**config.mk**
```make
export PLATFORM = asap7
export DESIGN_NAME = sample_ctrl_flat
export DESIGN_NICKNAME = d
export VERILOG_FILES = /design/src/rtl/sample_ctrl_pkg.sv /design/src/rtl/sample_ctrl_if.sv /design/src/rtl/sample_ctrl_sync_edge_det.sv /design/src/rtl/sample_ctrl.sv /design/src/flat_wrapper.sv
export SDC_FILE = /design/constraint.sdc
export NUM_CORES = 1
export LEC_CHECK = 0
export BUFFER_PORTS_ARGS = -buffer_cell BUFx2_ASAP7_75t_R
export CORE_AREA = 1.5 1.5 11.4 13.6
export CORNER = BC
export CTS_CLUSTER_DIAMETER = 20
export CTS_CLUSTER_SIZE = 16
export DETAILED_ROUTE_END_ITERATION = 7
export DIE_AREA = 0 0 12.9 15.1
export HOLD_SLACK_MARGIN = 3.0
export SLEW_MARGIN = 20
export SYNTH_ARGS = -nofsm -noshare
export SYNTH_HDL_FRONTEND = slang
export SYNTH_SLANG_ARGS = --single-unit
```
**constraint.sdc**
```tcl
# times in ps, capacitances in fF
create_clock -name clk -period 770 [get_ports clk]
set_input_delay 0 -clock clk [delete_from_list [all_inputs] [get_ports clk]]
set_output_delay 0 -clock clk [all_outputs]
set_load 2 [all_outputs]
```
**src/rtl/sample_ctrl_pkg.sv**
```systemverilog
// sample_ctrl_pkg: shared state/cause encodings and SRAM map defaults for the capture sequencer
package sample_ctrl_pkg;
  localparam int HDR_BYTES_DEF = 128;
  localparam int REV_BYTES_DEF = 16384;
  typedef enum logic [4:0] {
    S_IDLE  = 5'b00001,
    S_ARM   = 5'b00010,
    S_RUN   = 5'b00100,
    S_DRAIN = 5'b01000,
    S_DONE  = 5'b10000
  } state_t;
  typedef enum logic [1:0] {
    CAUSE_NONE    = 2'b00,
    CAUSE_TARGET  = 2'b01,
    CAUSE_TIMEOUT = 2'b10,
    CAUSE_ABORT   = 2'b11
  } cause_t;
  function automatic logic [7:0] clamp_tgt(input logic [7:0] rt, input int max_rev);
    return rt == 8'd0 ? 8'd1 : (int'(rt) > max_rev ? 8'(max_rev) : rt);
  endfunction
endpackage

```
**src/rtl/sample_ctrl_if.sv**
```systemverilog
// sample_ctrl_if: MCU command and sample-stage control bundle of the capture sequencer
interface sample_ctrl_if;
  import sample_ctrl_pkg::*;
  logic start;
  logic abort;
  logic [7:0] rev_target;
  logic sample_en;
  logic sample_end;
  logic [7:0] sync_cnt;
  logic [19:0] addr_base;
  logic busy;
  cause_t done_cause;
  modport master (output start, abort, rev_target,
                  input sample_en, sample_end, sync_cnt, addr_base, busy, done_cause);
  modport slave (input start, abort, rev_target,
                 output sample_en, sample_end, sync_cnt, addr_base, busy, done_cause);
endinterface

```
**src/rtl/sample_ctrl_sync_edge_det.sv**
```systemverilog
// sync_edge_det: 2-flop synchronizer with rising-edge pulse taken against a third flop
module sync_edge_det (
  input  logic clk,
  input  logic rst,
  input  logic din,
  output logic pulse
);
  logic [2:0] sr;
  always_ff @(posedge clk)
    sr <= rst ? 3'b000 : {sr[1:0], din};
  assign pulse = sr[1] & ~sr[2];
endmodule

```
**src/rtl/sample_ctrl.sv**
```systemverilog
// sample_ctrl: arms an encoder capture, steps SRAM regions per sync edge and ends on target/timeout/abort
module sample_ctrl
  import sample_ctrl_pkg::*;
#(
  parameter int          HDR_BYTES = HDR_BYTES_DEF,
  parameter int          REV_BYTES = REV_BYTES_DEF,
  parameter int          MAX_REV   = 63,
  parameter logic [23:0] TIMEOUT   = 24'hFFFFFF,
  parameter int          DRAIN     = 8
) (
  input logic         clk,
  input logic         rst,
  input logic         ch_sync_in,
  sample_ctrl_if.slave bus
);
  localparam logic [19:0] HDR     = 20'(HDR_BYTES);
  localparam logic [23:0] DRAIN_C = 24'(DRAIN);
  state_t state, state_nx;
  cause_t cause, cause_nx;
  logic [7:0] cnt, cnt_nx, cnt_inc, tgt;
  logic [19:0] addr, addr_nx;
  logic [23:0] tmr, tmr_nx;
  logic sync_ev, busy;
  sync_edge_det u_sync (.clk(clk), .rst(rst), .din(ch_sync_in), .pulse(sync_ev));
  assign tgt     = clamp_tgt(bus.rev_target, MAX_REV);
  assign cnt_inc = cnt == 8'hFF ? cnt : cnt + 8'd1;
  assign busy    = state == S_ARM || state == S_RUN || state == S_DRAIN;
  always_ff @(posedge clk) begin
    if (rst) begin
      state <= S_IDLE;
      cause <= CAUSE_NONE;
      cnt   <= 8'd0;
      addr  <= HDR;
      tmr   <= 24'd0;
    end else begin
      state <= state_nx;
      cause <= cause_nx;
      cnt   <= cnt_nx;
      addr  <= addr_nx;
      tmr   <= tmr_nx;
    end
  end
  // tmr doubles as the sync timeout counter in ARM/RUN and the drain counter in DRAIN
  always_comb begin
    state_nx = state;
    cause_nx = cause;
    cnt_nx   = cnt;
    addr_nx  = addr;
    tmr_nx   = tmr;
    if (bus.abort && (busy || bus.start)) begin
      state_nx = S_DONE;
      cause_nx = CAUSE_ABORT;
    end else if (!busy) begin
      if (bus.start) begin
        state_nx = S_ARM;
        cause_nx = CAUSE_NONE;
        cnt_nx   = 8'd0;
        addr_nx  = HDR;
        tmr_nx   = 24'd0;
      end
    end else if (state == S_DRAIN) begin
      if (tmr == DRAIN_C) state_nx = S_DONE;
      else tmr_nx = tmr + 24'd1;
    end else if (sync_ev) begin
      cnt_nx  = cnt_inc;
      addr_nx = 20'(HDR_BYTES + (int'(cnt_inc) - 1) * REV_BYTES);
      tmr_nx  = 24'd0;
      if (state == S_ARM) state_nx = S_RUN;
      else if (cnt_inc == tgt + 8'd1) begin
        state_nx = S_DRAIN;
        cause_nx = CAUSE_TARGET;
      end
    end else if (tmr == TIMEOUT) begin
      state_nx = S_DONE;
      cause_nx = CAUSE_TIMEOUT;
    end else tmr_nx = tmr + 24'd1;
  end
  assign bus.sample_en  = busy;
  assign bus.sample_end = ~busy;
  assign bus.busy       = busy;
  assign bus.sync_cnt   = cnt;
  assign bus.addr_base  = addr;
  assign bus.done_cause = cause;
endmodule

```
**src/flat_wrapper.sv**
```systemverilog
// flat-port wrapper written by rule: the top's interface ports become plain ports
module sample_ctrl_flat import sample_ctrl_pkg::*;
#(
  parameter int          HDR_BYTES = HDR_BYTES_DEF,
  parameter int          REV_BYTES = REV_BYTES_DEF,
  parameter int          MAX_REV   = 63,
  parameter logic [23:0] TIMEOUT   = 24'hFFFFFF,
  parameter int          DRAIN     = 8
)
  (clk, rst, ch_sync_in, bus_start, bus_abort, bus_rev_target, bus_sample_en, bus_sample_end, bus_sync_cnt, bus_addr_base, bus_busy, bus_done_cause);
  sample_ctrl_if bus_i ();
  input logic clk;
  input logic rst;
  input logic ch_sync_in;
  input wire logic [$bits(bus_i.start)-1:0] bus_start;
  input wire logic [$bits(bus_i.abort)-1:0] bus_abort;
  input wire logic [$bits(bus_i.rev_target)-1:0] bus_rev_target;
  output wire logic [$bits(bus_i.sample_en)-1:0] bus_sample_en;
  output wire logic [$bits(bus_i.sample_end)-1:0] bus_sample_end;
  output wire logic [$bits(bus_i.sync_cnt)-1:0] bus_sync_cnt;
  output wire logic [$bits(bus_i.addr_base)-1:0] bus_addr_base;
  output wire logic [$bits(bus_i.busy)-1:0] bus_busy;
  output wire logic [$bits(bus_i.done_cause)-1:0] bus_done_cause;
  assign bus_i.start = bus_start;
  assign bus_i.abort = bus_abort;
  assign bus_i.rev_target = bus_rev_target;
  assign bus_sample_en = bus_i.sample_en;
  assign bus_sample_end = bus_i.sample_end;
  assign bus_sync_cnt = bus_i.sync_cnt;
  assign bus_addr_base = bus_i.addr_base;
  assign bus_busy = bus_i.busy;
  assign bus_done_cause = bus_i.done_cause;
  sample_ctrl #(.HDR_BYTES(HDR_BYTES), .REV_BYTES(REV_BYTES), .MAX_REV(MAX_REV), .TIMEOUT(TIMEOUT), .DRAIN(DRAIN)) u_core (.clk(clk), .rst(rst), .ch_sync_in(ch_sync_in), .bus(bus_i));
endmodule
```
==> summary.md, run 1 <==
| Metric | Value |
|---|---|
| Tmin final | 322 ps |
| Seq/Total Area, Yosys | 0.306 |
| CTS max path bufs | 2 |
| First-pass iteration count of the detailed router | 3 |
| Final TNS setup | 0 ps |
| Clock transition at the registers of the reported paths | 22 ps |
| Core Area | 117 um^2 |
| Share of cells above drive strength 1 | 0.303 |
| Via density | 6.61 |
| Max Cap Viol | 0 |
| Setup CP Type | reg2reg |
| Post-route DRC | 0 |
| Htree depth | 2 |
| Worst clock skew | 3.95 ps |
| Post-DR wirelength/cell | 1.82 um |
| Final period util | 0.418 |
| Final Hold Fails | 0 |
| Antenna Nets Post-Route | 0 |
| RSZ-0062 raised after global routing | no |
| Critical Path AT | 353 ps |
| Ports | 46 |
| DP Area | 48.4 um^2 |
| Pwr Density | 3510 nW/um^2 |
| Overflow after GRT | 0 |
| Routed WL | 912 um |
| Flops & latches, synth | 48 |
| Count of final max-slew check failures | 0 |
| Synth top area share | 0.306 |
| Top_reg_cell synth | DFFHQNx1 |
| Async S/R FF share, synth | 0 |
| Die width | 12.9 um |
| Most common cell after layout, fill and taps aside | DFFHQNx1 |
| Largest net degree at the start of global routing | 31 |
| Port buffer count | 31 |
| Clk sinks | 48 |
| CP required | 801 ps |
| LEAKAGE | 31.2 nW |
| Storage cell area | 14.0 um^2 |
| First-pass GRT wire length | 1.53 mm |
| Netlist Area Pre-Place | 45.7 um^2 |
| Synth Instances | 389 |
| Via count | 3304 |
| Finished Cell Area | 49.6 um^2 |
| Placed wire-length estimate | 674 um |
| YS warnings | 1 |
| Layout Nets | 425 |
| Placed insts | 486 |
| Cell row count | 44 |
| CTS tree | done |
| Number of CTS-inserted buffers | 5 |
| Yosys cell types | 36 |
| Outcome | completed |
| Post CTS Setup Buffer Count | 0 |
| Die Span Y | 15.1 um |
| Commonest cells after routing, fill and taps aside | 48 x DFFHQNx1, 42 x INVx1, 39 x OR3x1, 38 x BUFx2, 24 x NOR2x1 |
| Final std cells w/o fill | 500 |
| Worst skew pair latency | 45 ps |
| Register-to-register setup slack | 448 ps |
| Final Power | 0.174 mW |
| Die area | 195 um^2 |
| Number of DRC markers in iteration 0 | 124 |
| Number of global-route vias before repair | 3207 |
| Worst Setup Slack, final | 448 ps |
| Overall Global Routing Usage | 0.0587 |
| GPL Wtd Cong | 0.537 |
| Post-Place Worst Slack | 459 ps |
| CTS root buf | BUFx4 |
| Worst Setup End Kind | register |
| Fill cells | 659 |
| Crit Path Max Fanout | 14 |
| Ant diodes | 0 |
| Final setup violation count | 0 |
| Synth Area per Inst | 0.117 um^2 |
| Synth top area cells | DFFHQNx1 31%, OR3x1 7.5%, NOR2x1 4.6% |
| Max Clk Rate | 3100 MHz |
| Initial core utilization | 0.389 |
| Tightest Pin Transition | 122 ps |
| Worst setup SP type | register |
| Slew HR | 0.619 |
| Area grow syn2layout | 8.52% |
| Cell taking the most area after synthesis | DFFHQNx1 |
| Area of the multi-input gates | 27.1 um^2 |
| Hold crit path type | in2reg |
| Worst IR Drop VDD | 1.02 mV |
[cell usage after synthesis, types with 2 or more instances]
library cell and instances:
AND2x2 19, AND3x1 13, AND4x1 6, AND5x1 7
AO21x1 21, AO21x2 2, AO221x1 5, AOI211x1 3
AOI21x1 11, BUFx2 28, BUFx3 5, DFFHQNx1 48
INVx1 42, NAND2x1 21, NOR2x1 24, OA211x2 11
OA21x2 19, OAI21x1 7, OAI22x1 2, OR2x2 7
OR3x1 39, OR4x1 15, OR5x1 5, XNOR2x2 10
XOR2x1 2, XOR2x2 7
[timing repair]
item | CTS | global route
endpoints found under the hold margin | 16 | 0
endpoints found under the setup margin | 0 | 0
resized for setup | 0 | 0
hold buffers | 7 | 0
[worst max-delay path, cell delays in order (launching register included)]
cell	delay, ps
DFFHQNx1	57
XOR2x1	21
AND2x2	17
OA21x2	28
INVx3	20
AO21x2	31
NOR3x1	38
NAND2x1	41
OR4x1	35
AOI21x1	9
[area by class of cell]
type | instances | area share
Clock inverter | 2 | 0.00294
Clock buffer | 5 | 0.0103
Inverter | 43 | 0.0385
Timing Repair Buffer | 38 | 0.0559
Sequential cell | 48 | 0.282
Tie cell | 14 | 0.0124
Tap cell | 88 | 0.0518
Multi-Input combinational cell | 262 | 0.546
[cell families (layout without fill, tap and decap cells)]
logic type,count (synthesis),count (layout),synth area share
and+or+nand+nor,160,160,0.324
AOI/OAI and AO/OA,83,83,0.201
DFF,48,48,0.306
other,2,14,0.00192
buffers and inverters,77,88,0.0993
xor gates and xnor gates,19,19,0.0673
[metal layers]
layer | track usage | wire length [um] | vias up
M2 | 0.126 | 355 | 1771
M6 | 0 | 0 | 0
M1 | - | - | 1359
M4 | 0.0162 | 63 | 27
M3 | 0.123 | 466 | 147
M5 | 0.0176 | 27 | 0
M7 | 0 | 0 | -
[registers in the layout, summed over array words and instances (netlist names)]
name and count:
u_core.tmr 24, u_core.bus.sync_cnt 8, u_core.bus.addr_base 6, u_core.state 5, u_core.u_sync.sr 3, u_core.bus.done_cause 2
[final timing paths]
| kind | from | end | cells after the start |
|---|---|---|---|
| min | bus_start | u_core.state[1]$_SDFFE_PP0P_ | 5 |
| max | u_core.state[1]$_SDFFE_PP0P_ | u_core.tmr[10]$_SDFFE_PP0P_ | 9 |
| min reg2reg | u_core.u_sync.sr[0]$_SDFF_PP0_ | u_core.u_sync.sr[1]$_SDFF_PP0_ | 1 |
| max reg2reg | u_core.state[1]$_SDFFE_PP0P_ | u_core.tmr[10]$_SDFFE_PP0P_ | 9 |
[stage by stage]
stage / utilization / hold slack, ps
after global placement: 0.412 / 13.9
final: 0.422 / 4.13
after CTS: 0.422 / 3.00
after detailed placement: 0.412 / 14.2
after global routing: 0.422 / 5.77
after floorplan: - / 2.15
[power by group]
part / leakage (nW) / internal, mW / switching, mW
sequential: 7.88 / 0.0949 / 0.00169
combinational: 22.8 / 0.0123 / 0.0163
clock: 0.478 / 0.0171 / 0.0315
Note: power is estimated with default switching activity, not from simulation.
==> run 2: changes to the inputs <==
- clock period: 770 -> 310 ps (I/O delays scaled with it)
==> run 2 against run 1 <==
Compared with the run above: via count rose by 1.0%; largest power group unchanged; die area did not move; critical path type unchanged; count of clock-buffer cells in the layout rose by 3; first-iteration DRC count fell by 33%; clock skew fell by 0.88 ps; fmax rose by 13%; critical endpoint is now u_core.tmr[22]$_SDFFE_PP0P_; register-to-register slack got worse by 420 ps; global-route usage fell by 0.24 points.
==> summary.md, run 2 (synthesis results as in run 1) <==
| Metric | Value |
|---|---|
| Part of the power in combinational logic | 0.152 (-0.013) |
| First-pass GRT wire length | 1.46 mm (-4.6%) |
| Clock power frac | 0.356 (+0.076) |
| Port buffer count | 31 (unchanged) |
| Pwr Density | 9570 nW/um^2 (+170%) |
| Worst clock skew | 3.08 ps (-0.876 ps) |
| Tmin final | 285 ps (-37.2 ps) |
| Slew HR | 0.712 (+0.0923) |
| Clock transition at the registers of the reported paths | 21 ps (about the same) |
| Worst IR Drop VDD | 3.12 mV (+200%) |
| Tightest Pin Transition | 92.3 ps (-29.5 ps) |
| Switching part of the total | 0.256 (-0.0288) |
| Overall Global Routing Usage | 0.0562 (-0.00242) |
| Setup CP Type | reg2reg |
| Worst Setup End Kind | register |
| Final setup violation count | 0 (unchanged) |
| Number of CTS-inserted buffers | 5 (unchanged) |
| Worst r2r src | u_core.state[1]$_SDFFE_PP0P_ |
| Placed wire-length estimate | 679 um (+0.64%) |
| Critical path cell sequence | XOR2x1 > AND2x2 > OA21x2 > INVx3 > AO21x2 > OR5x1 > OR4x1 > XOR2x2 > AND2x4 |
| Via density | 6.56 (-0.76%) |
| CP required | 347 ps (-454 ps) |
| Core Area | 117 um^2 (unchanged) |
| Final Power | 0.486 mW (+180%) |
| Cell family with the largest share of critical-path delay | simple AND/OR/NAND/NOR gates |
| RSZ-0062 raised after global routing | no |
| CTS max path bufs | 2 (unchanged) |
| Crit Path Max Fanout | 14 (unchanged) |
| Clk sinks | 48 (unchanged) |
| Part of the power in registers | 0.493 (-0.063) |
| Register-to-register setup slack | 25 ps (-423 ps) |
| Most common cell after layout, fill and taps aside | DFFHQNx1 |
| Via count | 3338 (+1.0%) |
| Largest stage delay on the critical path | 56 ps (about the same) |
| Antenna Nets Post-Route | 0 (unchanged) |
| R2r worst-path depth | 9 (unchanged) |
| Worst setup SP type | register |
| Critical Path AT | 322 ps (-31 ps) |
| Routed WL | 888 um (-2.6%) |
| Final Hold Fails | 0 (unchanged) |
| Count of final max-slew check failures | 0 (unchanged) |
| Layout Nets | 433 (+1.9%) |
| Post-route DRC | 0 (unchanged) |
| CTS root buf | BUFx4 |
| Hold path depth | 5 (unchanged) |
| Post CTS Setup Buffer Count | 0 (unchanged) |
| Die Span Y | 15.1 um (unchanged) |
| Max Clk Rate | 3510 MHz (+13%) |
| Largest net degree at the start of global routing | 30 (-3.2%) |
| Psw | 0.124 mW (+150%) |
| Initial core utilization | 0.389 (unchanged) |
| Share of cells above drive strength 1 | 0.318 (+0.0149) |
| Max Cap Viol | 0 (unchanged) |
| Internal power | 0.361 mW (+190%) |
| Die width | 12.9 um (unchanged) |
| Final TNS setup | 0 ps (unchanged) |
| Htree depth | 2 (unchanged) |
| Hold Path End | u_core.state[1]$_SDFFE_PP0P_ |
| Slowest-stage cell, CP | DFFHQNx1 |
| Commonest cells after routing, fill and taps aside | 48 x DFFHQNx1, 42 x INVx1, 39 x OR3x1, 39 x BUFx2, 24 x NOR2x1 |
| Number of global-route vias before repair | 3212 (+0.16%) |
| Ports | 46 (unchanged) |
| Post-DR wirelength/cell | 1.74 um (-4.4%) |
| Number of DRC markers in iteration 0 | 83 (-33%) |
| Worst Setup SP | u_core.state[1]$_SDFFE_PP0P_ |
| Top reg by flops | u_core.tmr |
| Ant diodes | 0 (unchanged) |
| GPL Wtd Cong | 0.518 (-3.4%) |
| Die area | 195 um^2 (unchanged) |
| Reg-to-Reg End | u_core.tmr[22]$_SDFFE_PP0P_ |
| LEAKAGE | 32.5 nW (+4.3%) |
| Final period util | 0.919 (+0.501) |
| First-pass iteration count of the detailed router | 3 (unchanged) |
| Area grow syn2layout | 11.1% |
| Largest register FFs | 24 (unchanged) |
| CTS tree | done |
| Cell row count | 44 (unchanged) |
| Buf/Inv on CP | 1 (unchanged) |
| Hold crit path type | in2reg |
| Worst skew pair latency | 44 ps (about the same) |
| Outcome | completed |
| Overflow after GRT | 0 (unchanged) |
| Min-Delay Startpoint | bus_start |
==> run 2: changes by cell type in the layout (fill, tap and decap cells not counted) <==
cell | previous run | this run
BUFx4f | 0 | 1
BUFx3 | 0 | 8
BUFx2 | 38 | 39
INVx3 | 3 | 1
BUFx24 | 0 | 1
==> run 2: what timing repair did <==
item | in CTS | in global routing
endpoints found under the setup margin | 0 | 0
hold endpoints to repair | 23 | 0
hold buffers | 7 | 0
gates resized for setup | 0 | 0
==> run 2: power groups by stage <==
stage	logic [mW]	registers [mW]	clock network [mW]
finish	0.0736	0.239	0.173
detailed placement	0.0718	0.249	0
global route	0.0774	0.239	0.182
CTS	0.0739	0.239	0.176
global placement	0.0715	0.249	0
floorplan	0.0645	0.248	0
==> run 2: worst max path at each step <==
| stage | end | slack (ps) | cells after the start |
|---|---|---|---|
| floorplan | u_core.tmr[22]$_SDFFE_PP0P_ | 32 | 11 |
| global placement | u_core.tmr[22]$_SDFFE_PP0P_ | 26 | 9 |
| detailed placement | u_core.tmr[22]$_SDFFE_PP0P_ | 25 | 9 |
| CTS | u_core.tmr[22]$_SDFFE_PP0P_ | 27 | 9 |
| global route | u_core.tmr[22]$_SDFFE_PP0P_ | 17 | 9 |
| finish | u_core.tmr[22]$_SDFFE_PP0P_ | 25 | 9 |
==> run 2: layout make-up <==
class	count	area, um^2
clock buffers	8	1.14
fillers	635	66.6
inverters	43	1.91
multi-input cells	262	27.1
flip-flops and latches	48	14.0
well taps	88	2.57
tie cells	14	0.612
repair buffers	46	3.47
==> run 2: per-layer routing <==
layer  vias up  wire (um)  global-route usage
M7           -          0                   0
M5           0         27              0.0190
M1        1377          -                   -
M4          29         47              0.0154
M6           0          0                   0
M2        1806        355               0.120
M3         126        458               0.117
==> run 2: per-stage QoR <==
stage | cell area [um^2] | std cells | util | hold WS (ps) | worst slack [ps]
after floorplan | 46.2 | 401 | - | 2.15 | 32.2
after global placement | 49.1 | 494 | 0.418 | 14.0 | 26.1
after detailed placement | 49.1 | 494 | 0.418 | 13.9 | 24.7
after CTS | 50.8 | 509 | 0.432 | 3.60 | 26.6
after global routing | 50.8 | 509 | 0.432 | 6.48 | 17.4
final | 50.8 | 509 | 0.432 | 5.37 | 25.1
==> run 2: tightest hold or removal path, delay by kind of cell <==
family | cells | cell delay (ps)
compound gates | 2 | 27
buf+inv | 2 | 18
simple gates | 1 | 17
